--- config.mk ---
export PLATFORM = ihp-sg13g2
export DESIGN_NAME = mux_rr_arb
export DESIGN_NICKNAME = d
export VERILOG_FILES = /design/src/rtl/mux_rr_arb.sv
export SDC_FILE = /design/constraint.sdc
export NUM_CORES = 1
export LEC_CHECK = 0
export BUFFER_PORTS_ARGS = -buffer_cell sg13g2_buf_2
export CAP_MARGIN = 15
export CORE_MARGIN = 25
export CORE_UTILIZATION = 43
export DETAILED_ROUTE_END_ITERATION = 10
export PLACE_DENSITY_LB_ADDON = 0.12
export SYNTH_ARGS = -nofsm -noshare
export SYNTH_HDL_FRONTEND = slang
export SYNTH_SLANG_ARGS = --single-unit
--- constraint.sdc ---
create_clock -name clk -period 1 [get_ports clk]
set_input_delay 0.1 -clock clk [delete_from_list [all_inputs] [get_ports clk]]
set_output_delay 0.1 -clock clk [all_outputs]
set_load 0.1 [all_outputs]
--- src/rtl/mux_rr_arb.sv ---
// N-way registered multiplexer with round-robin arbitration and valid/ready handshaking.
// Optional MUX_RR_FORCE_EN adds force_en/force_sel to override the arbiter with a fixed channel.

`ifndef WORD
`define WORD 8
`endif

module mux_rr_arb #(
    parameter int SIZE = `WORD,
    parameter int N    = 4,
    parameter int SELW = $clog2(N)
) (
    input  logic              clk,
    input  logic              rst,
    input  logic [N*SIZE-1:0] in_data,
    input  logic [N-1:0]      in_valid,
    output logic [N-1:0]      in_ready,
    output logic [SIZE-1:0]   out_data,
    output logic [SELW-1:0]   out_sel,
    output logic              out_valid,
    input  logic              out_ready
`ifdef MUX_RR_FORCE_EN
    ,
    input  logic              force_en,
    input  logic [SELW-1:0]   force_sel
`endif
);

    logic [SELW-1:0] rr_ptr;
    logic [N-1:0]    grant;
    logic [N-1:0]    rr_gnt;
    logic [SELW-1:0] win_idx;
    logic [SIZE-1:0] win_data;
    logic [SELW-1:0] next_ptr;
    logic            load;
    logic            xfer;
    logic            hold_ptr;

    // First requester at or after ptr, wrapping N-1 -> 0; N need not be a power of two.
    function automatic logic [N-1:0] rr_grant(input logic [N-1:0] req,
                                               input logic [SELW-1:0] ptr);
        logic [N-1:0] g;
        logic         found;
        int           idx;
        g     = '0;
        found = 1'b0;
        for (int k = 0; k < N; k++) begin
            idx = int'(ptr) + k;
            if (idx >= N) idx = idx - N;
            if (!found && req[idx]) begin
                g[idx] = 1'b1;
                found  = 1'b1;
            end
        end
        return g;
    endfunction

    assign rr_gnt = rr_grant(in_valid, rr_ptr);

`ifdef MUX_RR_FORCE_EN
    // A forced index outside 0..N-1 matches no channel and therefore grants nothing.
    always_comb begin
        grant = '0;
        if (force_en) begin
            for (int i = 0; i < N; i++) begin
                if (in_valid[i] && (force_sel == SELW'(i))) grant[i] = 1'b1;
            end
        end else begin
            grant = rr_gnt;
        end
    end

    assign hold_ptr = force_en;
`else
    assign grant    = rr_gnt;
    assign hold_ptr = 1'b0;
`endif

    always_comb begin
        win_idx  = '0;
        win_data = '0;
        for (int i = 0; i < N; i++) begin
            if (grant[i]) begin
                win_idx  = SELW'(i);
                win_data = in_data[i*SIZE +: SIZE];
            end
        end
    end

    assign load     = !out_valid || out_ready;
    assign xfer     = load && (|grant);
    assign in_ready = grant & {N{load}};
    assign next_ptr = (win_idx == SELW'(N - 1)) ? '0 : win_idx + SELW'(1);

    // Pointer advances only on a transfer, so a stalled winner keeps its grant.
    always_ff @(posedge clk) begin
        if (rst) begin
            out_data  <= '0;
            out_sel   <= '0;
            out_valid <= 1'b0;
            rr_ptr    <= '0;
        end else if (xfer) begin
            out_data  <= win_data;
            out_sel   <= win_idx;
            out_valid <= 1'b1;
            if (!hold_ptr) rr_ptr <= next_ptr;
        end else if (load) begin
            out_valid <= 1'b0;
        end
    end

endmodule

### Word level (Yosys, flattened, before mapping)

Cells that the tools add are included.

| word-level totals | value |
|---|---|
| flip-flop bits (word level) | 13 |
| input port bits | 39 |
| output and inout port bits | 15 |
| word-level logic and storage cells | 85 |

| operators by class | value |
|---|---|
| add/subtract/negate cells | 8 |
| order comparisons | 12 |
| eq/ne operators | 1 |
| multiplexer cells | 41 |
| bitwise gates (word level) | 4 |
| reduce and logical (&&, ||, !) cells | 15 |

Operators with widths:

| kind | count |
|---|---|
| $ge 32x1->1 const B | 4 |
| $lt 32x4->1 const B | 4 |
| $mux 32 | 4 |
| $mux 8 | 4 |
| $mux 1 | 18 |
| $mux 4 | 4 |
| $or 4x4->4 | 3 |
| $sub 3x3->4 const B | 3 |
| $ge 3x3->1 const B | 3 |
| $bmux 1 s2 | 4 |
| $demux 1 s2 | 4 |
| $logic_and 1x1->1 | 8 |
| $add 2x2->3 const B | 2 |
| $mux 2 | 3 |
| $and 4x4->4 | 1 |
| $logic_not 1->1 | 4 |
| $reduce_or 4->1 | 1 |
| $sub 2x3->4 const B | 1 |
| $add 2x1->3 const B | 1 |
| $ge 2x3->1 const B | 1 |
| $add 2x1->2 const B | 1 |
| $eq 2x2->1 const B | 1 |
| $reduce_bool 2->1 | 1 |
| $logic_or 1x1->1 | 1 |

### Logic depth before layout (Yosys ltp)

Gate-level depths: netlist of the first run.

| logic depth | value |
|---|---|
| word-level depth | 20 |
| mapped depth | 6 |
| depth with buffers taken out | 5 |

### Worst setup path after synthesis of the first run

No wires, ideal clock.

| timing | value |
|---|---|
| path type | reg2reg |
| start | reg out_valid |
| end | reg rr_ptr[1] |
| arrival time | 1229 ps |
| required time | 874 ps |
| slack | -355 ps |
| cell stages (with the launch flop) | 5 |
| period minus slack after synthesis | 1355 ps |
| path through | dfrbpq_1 -> nand2b_1 -> and2_1 -> a21oi_1 -> a21oi_1 |

| on the way | value |
|---|---|
| word-level cells in the longest chain between the ends | 3 |

Ends and longest elaborated chain:

| item | RTL line | text |
|---|---|---|
| start: declaration | 20 | `output logic out_valid,` |
| start signal: assignment | 100 | `out_valid <= 1'b0;` |
| start signal: assignment | 105 | `out_valid <= 1'b1;` |
| start signal: assignment | 108 | `out_valid <= 1'b0;` |
| $logic_not 1->1 | 90 | `assign load = !out_valid \|\| out_ready;` |
| $logic_or 1x1->1 | 90 |  |
| $logic_and 1x1->1 | 91 | `assign xfer = load && (\|grant);` |
| end signal: assignment | 106 | `if (!hold_ptr) rr_ptr <= next_ptr;` |
| end: declaration | 29 | `logic [SELW-1:0] rr_ptr;` |

Every way passes these cells.
A chain may end at the register's enable or synchronous reset.

### Worst setup path in the final report of the first run

| timing | value |
|---|---|
| start | reg rr_ptr[1] |
| end | out in_ready[1] |

| on the way | value |
|---|---|
| word-level cells in the longest chain between the ends | 16 |
| elaborated cells on any way between the ends | 64 |
| classes of those cells | add/sub: 7; order compare: 12; mux: 31; bitwise: 4; reduce/logical: 10 |

Ends and longest elaborated chain:

| item | RTL line | text |
|---|---|---|
| branches (longest 14 deep; another with $ge 32x1->1) | -- |  |
| $mux 4 * | 50 | `if (!found && req[idx]) begin` |
| $and 4x4->4 * | 92 | `assign in_ready = grant & {N{load}};` |
| end: declaration | 17 | `output logic [N-1:0] in_ready,` |

Every way passes the cells marked *. The select of a mux whose other input is x is not followed.

==> implementation parameters, run 1 <==
Parameter                              Value

Synth
  Cell area after synthesis    approximately 0.0017 mm2
  Gate count after technology mapping    118
  Synth warnings    1
  Number of register bits inferred by synthesis    13
  Main combinational cell family by area after synthesis    compound AO/OA/AOI/OAI gates
  Complex-gate fraction of the synthesized area    27.73%
  Share of the yosys chip area belonging to registers    ~37%
  Average instance area after synthesis    14.47 um2
  Area share of the largest cell type after synthesis    37.30%
  Leading register cell type out of synthesis    dfrbpq_1
  Leading area contributor after synthesis    dfrbpq_1
  Mux cell area share after synthesis    0%
  Xor and xnor fraction of the mapped netlist area    0%
  Area fraction in and, or, nand and nor cells after synthesis    22.10%
  Top cells by area, synth    dfrbpq_1 (37%), a221oi_1 (15%), and2_1 (14%)
  Unique masters post-synth    23

Timing
  Fin Clk Skew    0.003170 ns
  Finish-stage setup viols    16
  Actual transition at the worst max-transition pin    0.2211 ns
  Period utilization    122.9%
  Worst-case setup margin in the final layout    -0.2294 ns
  FMAX    0.8134 GHz
  Unrepaired setup endpoints after global routing    true
  Hold Vio Cnt, Final    0
  Remaining max-slew budget at the tightest pin    91.18%
  Aggregate negative setup slack    -2.114 ns
  Final Critical Period    1.229 ns
  Pins over their fanout limit    0
  Final Max Tran Viols    0

Setup path
  End of the worst register-to-register path    out_data[2]
  Critical path launch point    rr_ptr[1]
  Critical Path Sink Type    output port
  Number of cells on the worst reg-to-reg path    8
  Critical register-to-register path startpoint    rr_ptr[1]
  Category of the worst setup path launch point    flip-flop
  Start-to-end type of the worst setup path    reg -> out
  Largest driver fanout on the critical path    4
  R2R Setup Slk    -0.19 ns
  Data required time at the worst endpoint    approximately 0.90 ns
  Arrival time of the worst setup path    roughly 1.1 ns

Clocking
  Worst skew pair latency    0.18 ns
  Root Buffer    buf_2
  H-tree lvl count    1
  TritonCTS clock tree    built
  Number of buffers created by CTS    3
  Clock Tree Buf Depth    2
  Count of clock tree sinks    13
  Number of buffers inserted for hold repair after clock tree synthesis    0
  Clock-pin transition on the worst setup and hold timing paths    ~0.090 ns

Final layout
  Final std cell area, no fill    around 0.0027 mm2
  Core occupancy in the finished layout    72.74%
  Area grow syn2layout    60.79%
  Total number of nets in the final design    258
  Commonest non-fill, non-tap cell in the layout    buf_2
  Most used cells in the layout excluding fill and tap cells    buf_2 (63), and2_1 (25), buf_1 (24), a221oi_1 (18), tiehi (13)
  Diode count    0
  Multi-input gate area in the final layout    890.9 um2
  Fill cell count    176
  Area of all sequential standard cells    642.3 um2
  Share of final-layout standard cells stronger than drive strength 1    41.74%

Power
  Largest vdd supply drop    0.006215 V
  Switching portion of total power    roughly a third
  Net switching power    0.0005223 W
  Int Pwr    0.001085 W
  Comb pwr share    39.9%
  Relative contribution of the clock network to total power    11.5%
  Overall power    0.001607 W
  Sequential group share of total power    48.6%
  PwrDens    585.3 mW/mm2
  Cell leakage power    88.89 nW

Global routing
  All-Layer GR Usage    5.648%
  Initial antenna violation count    0
  First-pass GRT wire length    7812 um
  Maximum number of pins on one net before global-route repair    9
  Aggregate global routing overflow    0
  Number of global-route vias before repair    1,171

Drt
  Number of nets with antenna violations after detailed routing    0
  Detailed router's first-iteration violation count    85
  TritonRoute pass-1 iters    4
  Total wire length after detailed routing    5370 um
  Via count    1,178
  DRC violation count after routing    0
  Routed length per placed instance    24.63 um
  Via-per-instance ratio    5.404

Flow run
  # Max-Cap Violations    0

Hold path
  Hold path cells    2
  Hold EP    out_sel[1]
  Hold_sp    rst
  Path class of the lowest-slack min-delay path    in -> reg

Run status
  Failing checks    setup timing
  Run status    finished, violations left

Floorplanning
  Die Outline Area    0.01277 mm2
  Chip Width    113.0 um
  Starting Density    a little under half
  Core Area    0.003774 mm2
  I/O pin count    54
  Row count    16
  Die extent in y    between 100 and 150 um
  Count of inserted tapcells    0

Placement
  Setup slack at placement    -0.1035 ns
  Post-DP HPWL    roughly 4400 um
  Routability congestion estimate    0.5425
  Port buffer count    53
  Cell area reported after detailed placement    0.002560 mm2
==> worst max-delay path: stages (launching register included) <==
cell	delay [ns]
dfrbpq_2	0.22
buf_1	0.08
buf_2	0.08
a221oi_1	0.19
buf_2	0.15
and2_2	0.14
buf_16	0.10
==> metrics by stage <==
step                std cells  hold WS (ns)
floorplan                 130        0.1558
global placement          204        0.2590
detailed placement        204        0.2576
CTS                       216       0.06007
global route              218       0.06788
finish                    218       0.06527
==> repair_timing <==
| action | 4_1_cts | 5_1_grt |
|---|---|---|
| resized for setup | 6 | 13 |
| endpoints found under the hold margin | 0 | 0 |
| setup endpoints to repair | 16 | 16 |
| setup buffers | 10 | 5 |
| pin swaps | 11 | 11 |
==> power groups by stage <==
stage	Combinational, W	Clock (W)	Sequential (W)
6_report	0.000641	0.000185	0.000781
4_1_cts	0.000613	0.000189	0.000780
2_1_floorplan	0.000222	0	0.000944
5_1_grt	0.000685	0.000207	0.000783
3_3_place_gp	0.000586	0	0.000793
3_5_place_dp	0.000593	0	0.000796
==> final cells by class <==
type / count / share of cell area, %
clock buffers: 3 / 0.9914
clock inverters: 1 / 0.1983
inverters: 14 / 3.106
multi-input cells: 81 / 32.45
flip-flops and latches: 13 / 23.40
tie cells: 13 / 3.437
repair buffers: 93 / 36.42
==> cell families (layout without fill, tap and decap cells) <==
group | count (synthesis) | in the layout
AND/OR/NAND/NOR | 41 | 41
buffers and inverters | 23 | 111
flip-flops | 13 | 13
other | 1 | 13
AO/OA/AOI/OAI | 40 | 40
==> worst max path at each step <==
stage,cells past startpoint,end,slack [ns]
after floorplan,6,rr_ptr[1],-0.07
after global placement,7,out_data[6],-0.05
after detailed placement,6,out_data[1],-0.10
after CTS,6,in_ready[3],-0.19
after global routing,6,in_ready[1],-0.31
final,6,in_ready[1],-0.23
==> cells in the mapped netlist (2+ instances only) <==
library cell  instances
and2_1               27
a221oi_1             18
a21oi_1              17
dfrbpq_1             13
inv_1                13
buf_1                 4
a21o_1                3
nand2_1               3
or2_1                 3
buf_2                 2
nand2b_1              2
or2_2                 2
==> flip-flops by register name, indices dropped and copies added (netlist names) <==
signal	flops
rr_ptr	2
out_sel	2
out_valid	1
out_data	8
==> layer usage <==
| layer | track usage, % | vias up | share of wire, % | wire length (um) |
|---|---|---|---|---|
| Metal4 | 0.3398 | 0 | 4.9 | 265 |
| Metal5 | 0 | - | 0 | 0 |
| Metal1 | - | 613 | - | - |
| Metal3 | 7.995 | 47 | 40 | 2132 |
| Metal2 | 15.18 | 518 | 55 | 2973 |
Note: power is estimated with default switching activity, not from simulation.
==> inputs of run 2 (changes only) <==
- BUFFER_PORTS_ARGS: -buffer_cell sg13g2_buf_2 -> default
- CORE_AREA: default -> 25 25 88 91
- CORE_MARGIN: 25 -> default
- CORE_UTILIZATION: 43 -> default
- CTS_BUF_LIST: default -> sg13g2_buf_16
- DIE_AREA: default -> 0 0 113 116
- DONT_BUFFER_PORTS: default -> 1
- RECOVER_POWER: default -> 100
==> implementation parameters, run 2 (synthesis results as in run 1) <==
Parameter                              Value

Floorplanning
  I/O pin count    54
  Row count    17
  Count of inserted tapcells    0
  Die Outline Area    0.01311 mm2
  Core Area    0.004010 mm2
  Die extent in y    116 um
  Chip Width    113 um
  Starting Density    42.58%

Timing
  Final Critical Period    1.112 ns
  FMAX    approximately 0.9 GHz
  Fin Clk Skew    0.0002989 ns
  Worst slack on hold paths    around 0.027 ns
  Finish-stage setup viols    16
  Actual transition at the worst max-transition pin    0.4311 ns
  Hold Vio Cnt, Final    0
  Aggregate negative setup slack    -1.150 ns
  Pins over their fanout limit    0
  Worst-case setup margin in the final layout    -0.1125 ns
  Unrepaired setup endpoints after global routing    true
  Final Max Tran Viols    0
  Remaining max-slew budget at the tightest pin    82.81%
  Period utilization    111.2%

Final layout
  Core occupancy in the finished layout    59.86%
  Area of all sequential standard cells    642.3 um2
  Diode count    0
  Number of standard cells in the layout, taps in and fillers out    169
  Fill cell count    233
  Share of final-layout standard cells stronger than drive strength 1    21.30%
  Registers with the most flip-flops    out_data x8, out_sel x2, rr_ptr x2
  Commonest non-fill, non-tap cell in the layout    buf_1
  Most used cells in the layout excluding fill and tap cells    buf_1 (29), and2_1 (25), a221oi_1 (18), a21oi_1 (13), tiehi (13)
  Register with the most flip-flops    out_data
  Flip-flop count of the largest register after layout    8
  Area grow syn2layout    40.60%
  Total number of nets in the final design    about 210
  Multi-input gate area in the final layout    881.8 um2

Drt
  Wire length on Metal2    between 2000 and 3000 um
  Routed length on Metal3    2227 um
  Total wire length after detailed routing    between 4000 and 5000 um
  Detailed router's first-iteration violation count    100
  Routed length per placed instance    about 29 um
  Via count    996
  TritonRoute pass-1 iters    4
  Top routing layer in use    Metal4
  Number of nets with antenna violations after detailed routing    0
  Wire length on Metal4    between 30 and 40 um
  Via-per-instance ratio    5.893
  DRC violation count after routing    0

Hold path
  Hold_sp    rst
  Path class of the lowest-slack min-delay path    in -> reg
  Hold EP    rr_ptr[0]
  Hold path cells    1

Setup path
  Arrival time of the worst setup path    1.01 ns
  Start-to-end type of the worst setup path    reg -> out
  Biggest cell delay along the critical path    0.20 ns
  Category of the worst setup path launch point    flip-flop
  End of the worst register-to-register path    out_data[0]
  Largest driver fanout on the critical path    5
  R2R Setup Slk    -0.11 ns
  Critical Path Sink Type    output port
  Data required time at the worst endpoint    0.90 ns
  Critical register-to-register path startpoint    rr_ptr[1]
  Highest-delay cell along the critical path    dfrbpq_2
  Number of cells on the worst reg-to-reg path    7
  Worst path cell trace    inv_2 -> a21o_1 -> a221oi_1 -> buf_2 -> and2_2 -> buf_16

Flow run
  # Max-Cap Violations    0

Clocking
  TritonCTS clock tree    built
  Clock Tree Buf Depth    2
  Count of clock tree sinks    13
  Number of buffers inserted for hold repair after clock tree synthesis    0
  Number of buffers created by CTS    3
  H-tree lvl count    1
  Clock-pin transition on the worst setup and hold timing paths    0.02 ns
  Root Buffer    buf_16
  Worst skew pair latency    0.12 ns

Placement
  Port buffer count    0
  Setup slack at placement    -0.09782 ns
  Routability congestion estimate    0.5327
  Number of placed instances, taps included    around 160
  Post-DP HPWL    around 4000 um

Global routing
  First-pass GRT wire length    7567 um
  All-Layer GR Usage    under 10%
  Aggregate global routing overflow    0
  Number of global-route vias before repair    1,049
  Maximum number of pins on one net before global-route repair    14
  Initial antenna violation count    0

Run status
  Run status    finished, violations left
  Failing checks    setup timing

Power
  PwrDens    between 800 and 900 mW/mm2
  Cell leakage power    about 120 nW
  Largest vdd supply drop    0.004514 V
==> run 2: cell types whose count changed in the layout (fill, tap and decap cells not counted), sizes merged <==
cell	change
buf	-49
==> run 2: area by class of cell <==
cell class / count / area share [%]
repair buffers: 44 / 23.13
tie cells: 13 / 3.930
clock inverters: 1 / 0.2268
flip-flops and latches: 13 / 26.76
clock buffers: 3 / 5.669
multi-input cells: 81 / 36.73
inverters: 14 / 3.553
==> run 2: how the worst max path moves through the flow <==
| stage | slack [ns] | end | from | cells after the start |
|---|---|---|---|---|
| after global placement | -0.03 | out_data[6] | rr_ptr[1] | 6 |
| after floorplan | -0.07 | rr_ptr[1] | rr_ptr[1] | 6 |
| after global routing | -0.18 | out_data[2] | rr_ptr[1] | 7 |
| final | -0.11 | in_ready[3] | rr_ptr[1] | 6 |
| after detailed placement | -0.1 | out_data[0] | rr_ptr[1] | 6 |
| after CTS | -0.1 | in_ready[3] | rr_ptr[1] | 6 |
==> run 2: routing by layer <==
metal,GRT usage [%],vias to the layer above
Metal3,8.455,7
Metal2,13.54,476
Metal1,-,513
Metal5,0,-
Metal4,0.03516,0
==> run 2: per-stage QoR <==
stage	instance area [um2]	total power, W
after floorplan	1807	0.001166
after global placement	2094	0.001298
after detailed placement	2094	0.001302
after CTS	2351	0.001945
after global routing	2400	0.002023
final	2400	0.001952
==> run 2: where the power goes <==
part	internal [W]	switching, W
clock network	0.000440	0.000166
registers	0.000772	0.0000208
logic	0.000208	0.000346
total	0.00142	0.000533
==> run 2: worst max-delay path, delay by kind of cell (launching register included) <==
family	cells	cell delay, ns
buf+inv	3	0.29
compound gates	2	0.25
flops	1	0.20
simple gates	1	0.14
==> run 2: repair_timing <==
action	in CTS	in global routing
gates resized for setup	6	11
setup buffers	9	1
endpoints found under the setup margin	14	16
pin swaps	24	4
cloned	0	0
==> inputs of run 3 (changes only) <==
- SETUP_SLACK_MARGIN: default -> 0.3
==> implementation parameters, run 3 (synthesis results as in run 1) <==
Parameter                              Value

Clocking
  Clock Tree Buf Depth    2
  Number of buffers inserted for hold repair after clock tree synthesis    0
  TritonCTS clock tree    built
  Count of clock tree sinks    13
  H-tree lvl count    1
  Worst skew pair latency    about 0.12 ns
  Root Buffer    buf_16
  Clock-pin transition on the worst setup and hold timing paths    0.02 ns
  Number of buffers created by CTS    3

Setup path
  Critical register-to-register path startpoint    rr_ptr[1]
  R2R Setup Slk    -0.14 ns
  Arrival time of the worst setup path    1.13 ns
  Data required time at the worst endpoint    0.98 ns
  Number of cells on the worst reg-to-reg path    8
  End of the worst register-to-register path    out_data[3]
  Category of the worst setup path launch point    flip-flop
  Largest driver fanout on the critical path    4
  Critical Path Sink Type    flip-flop
  Start-to-end type of the worst setup path    reg -> reg

Final layout
  Commonest non-fill, non-tap cell in the layout    and2_1
  Diode count    0
  Most used cells in the layout excluding fill and tap cells    and2_1 (25), buf_1 (22), a221oi_1 (18), tiehi (13), inv_1 (12)
  Total number of nets in the final design    206
  Flip-flop count of the largest register after layout    8
  Registers with the most flip-flops    out_data x8, out_sel x2, rr_ptr x2
  Area grow syn2layout    38.26%
  Register with the most flip-flops    out_data
  Share of final-layout standard cells stronger than drive strength 1    24.70%
  Fill cell count    232

Timing
  Remaining max-slew budget at the tightest pin    82.77%
  Pins over their fanout limit    0
  Finish-stage setup viols    13
  Unrepaired setup endpoints after global routing    true
  Fin Clk Skew    0.002013 ns
  Hold Vio Cnt, Final    0
  FMAX    0.8748 GHz
  Worst slack on hold paths    0.02873 ns
  Worst-case setup margin in the final layout    -0.1431 ns
  Actual transition at the worst max-transition pin    0.4320 ns
  Final Max Tran Viols    0
  Period utilization    114.3%
  Final Critical Period    ~1.1 ns

Drt
  DRC violation count after routing    0
  Routed length per placed instance    30.44 um
  TritonRoute pass-1 iters    4
  Wire length on Metal4    158 um
  Detailed router's first-iteration violation count    74
  Routed length on Metal3    ~2000 um
  Wire length on Metal2    2878 um
  Number of nets with antenna violations after detailed routing    0
  Via-per-instance ratio    5.898
  Total wire length after detailed routing    about 5100 um
  Via count    979

Global routing
  Maximum number of pins on one net before global-route repair    14
  Initial antenna violation count    0
  Number of global-route vias before repair    953
  Aggregate global routing overflow    0
  First-pass GRT wire length    7243 um
  All-Layer GR Usage    between 5 and 6%

Power
  Sequential group share of total power    approximately two fifths
  Switching portion of total power    between 20% and 30%
  Net switching power    around 0.00053 W
  Largest vdd supply drop    0.005192 V
  PwrDens    about 800 mW/mm2
  Relative contribution of the clock network to total power    31.3%
  Cell leakage power    between 100 and 150 nW
  Int Pwr    0.001403 W
  Comb pwr share    27.9%

Floorplanning
  Die Outline Area    0.01311 mm2
  Core Area    0.004010 mm2
  Row count    17
  Chip Width    113 um
  I/O pin count    54
  Count of inserted tapcells    0
  Die extent in y    approximately 120 um
  Starting Density    42.58%

Hold path
  Hold_sp    rst
  Hold path cells    1
  Path class of the lowest-slack min-delay path    in -> reg
  Hold EP    rr_ptr[0]

Placement
  Routability congestion estimate    approximately 0.55
  Setup slack at placement    -0.05557 ns
  Port buffer count    0
  Post-DP HPWL    4109 um

Flow run
  # Max-Cap Violations    0

Run status
  Failing checks    setup timing
  Run status    finished, violations left
-- run 3: changes by cell type in the layout (fill, tap and decap cells not counted), sizes merged --
cell / previous run / this run
buf: 47 / 44
-- run 3: worst max-delay path by stage --
stage | from | end | slack, ns
after floorplan | rr_ptr[1] | rr_ptr[1] | -0.07
after global placement | rr_ptr[1] | out_data[4] | -0.04
after detailed placement | rr_ptr[1] | out_data[4] | -0.06
after CTS | rr_ptr[1] | in_ready[1] | -0.08
after global routing | rr_ptr[1] | out_data[3] | -0.21
final | rr_ptr[1] | out_data[3] | -0.14
-- run 3: cell type report --
type / instances / area (um2) / share of cell area, %
Multi-Input combinational cell: 81 / 892.7 / 37.82
Sequential cell: 13 / 642.3 / 27.21
Timing Repair Buffer: 41 / 500.8 / 21.21
Clock buffer: 3 / 136.1 / 5.765
Tie cell: 13 / 94.35 / 3.997
Inverter: 14 / 88.91 / 3.766
Clock inverter: 1 / 5.443 / 0.2306
-- run 3: routing by layer --
layer   share of wire (%)  global-route usage [%]  vias up
Metal4                3.1                       0        0
Metal2                 57                   13.96      434
Metal3                 40                   7.503       38
Metal5                  0                       0        -
Metal1                  -                       -      507
-- run 3: what timing repair did --
| action | CTS | global route |
|---|---|---|
| setup buffers | 8 | 1 |
| resized for setup | 7 | 3 |
| pin swaps | 15 | 10 |
| hold endpoints to repair | 0 | 0 |
| endpoints found under the setup margin | 16 | 16 |
-- run 3: power groups by stage --
stage               combinational, W  clock (W)  sequential (W)
floorplan                   0.000249          0        0.000945
CTS                         0.000537   0.000614        0.000791
finish                      0.000538   0.000604        0.000790
global route                0.000572   0.000633        0.000795
detailed placement          0.000512          0        0.000796
global placement            0.000509          0        0.000794
-- run 3: through the flow --
stage / power [W] / utilization (%) / instances / instance area [um2] / TNS [ns]
floorplan: 0.001194 / - / 130 / 1863 / -0.5911
global placement: 0.001303 / 52.76 / 153 / 2116 / -0.1250
detailed placement: 0.001308 / 52.76 / 153 / 2116 / -0.2888
CTS: 0.001941 / 58.46 / 165 / 2344 / -0.7744
global route: 0.002000 / 58.87 / 166 / 2361 / -2.088
finish: 0.001933 / 58.87 / 166 / 2361 / -0.9523
-- run 3: critical path: stages, from the launching register on --
cell	delay, ns
dfrbpq_2	0.20
buf_2	0.09
nand2b_1	0.08
a21oi_2	0.05
or2_1	0.13
buf_4	0.09
buf_4	0.08
a221oi_1	0.18
a221oi_1	0.12
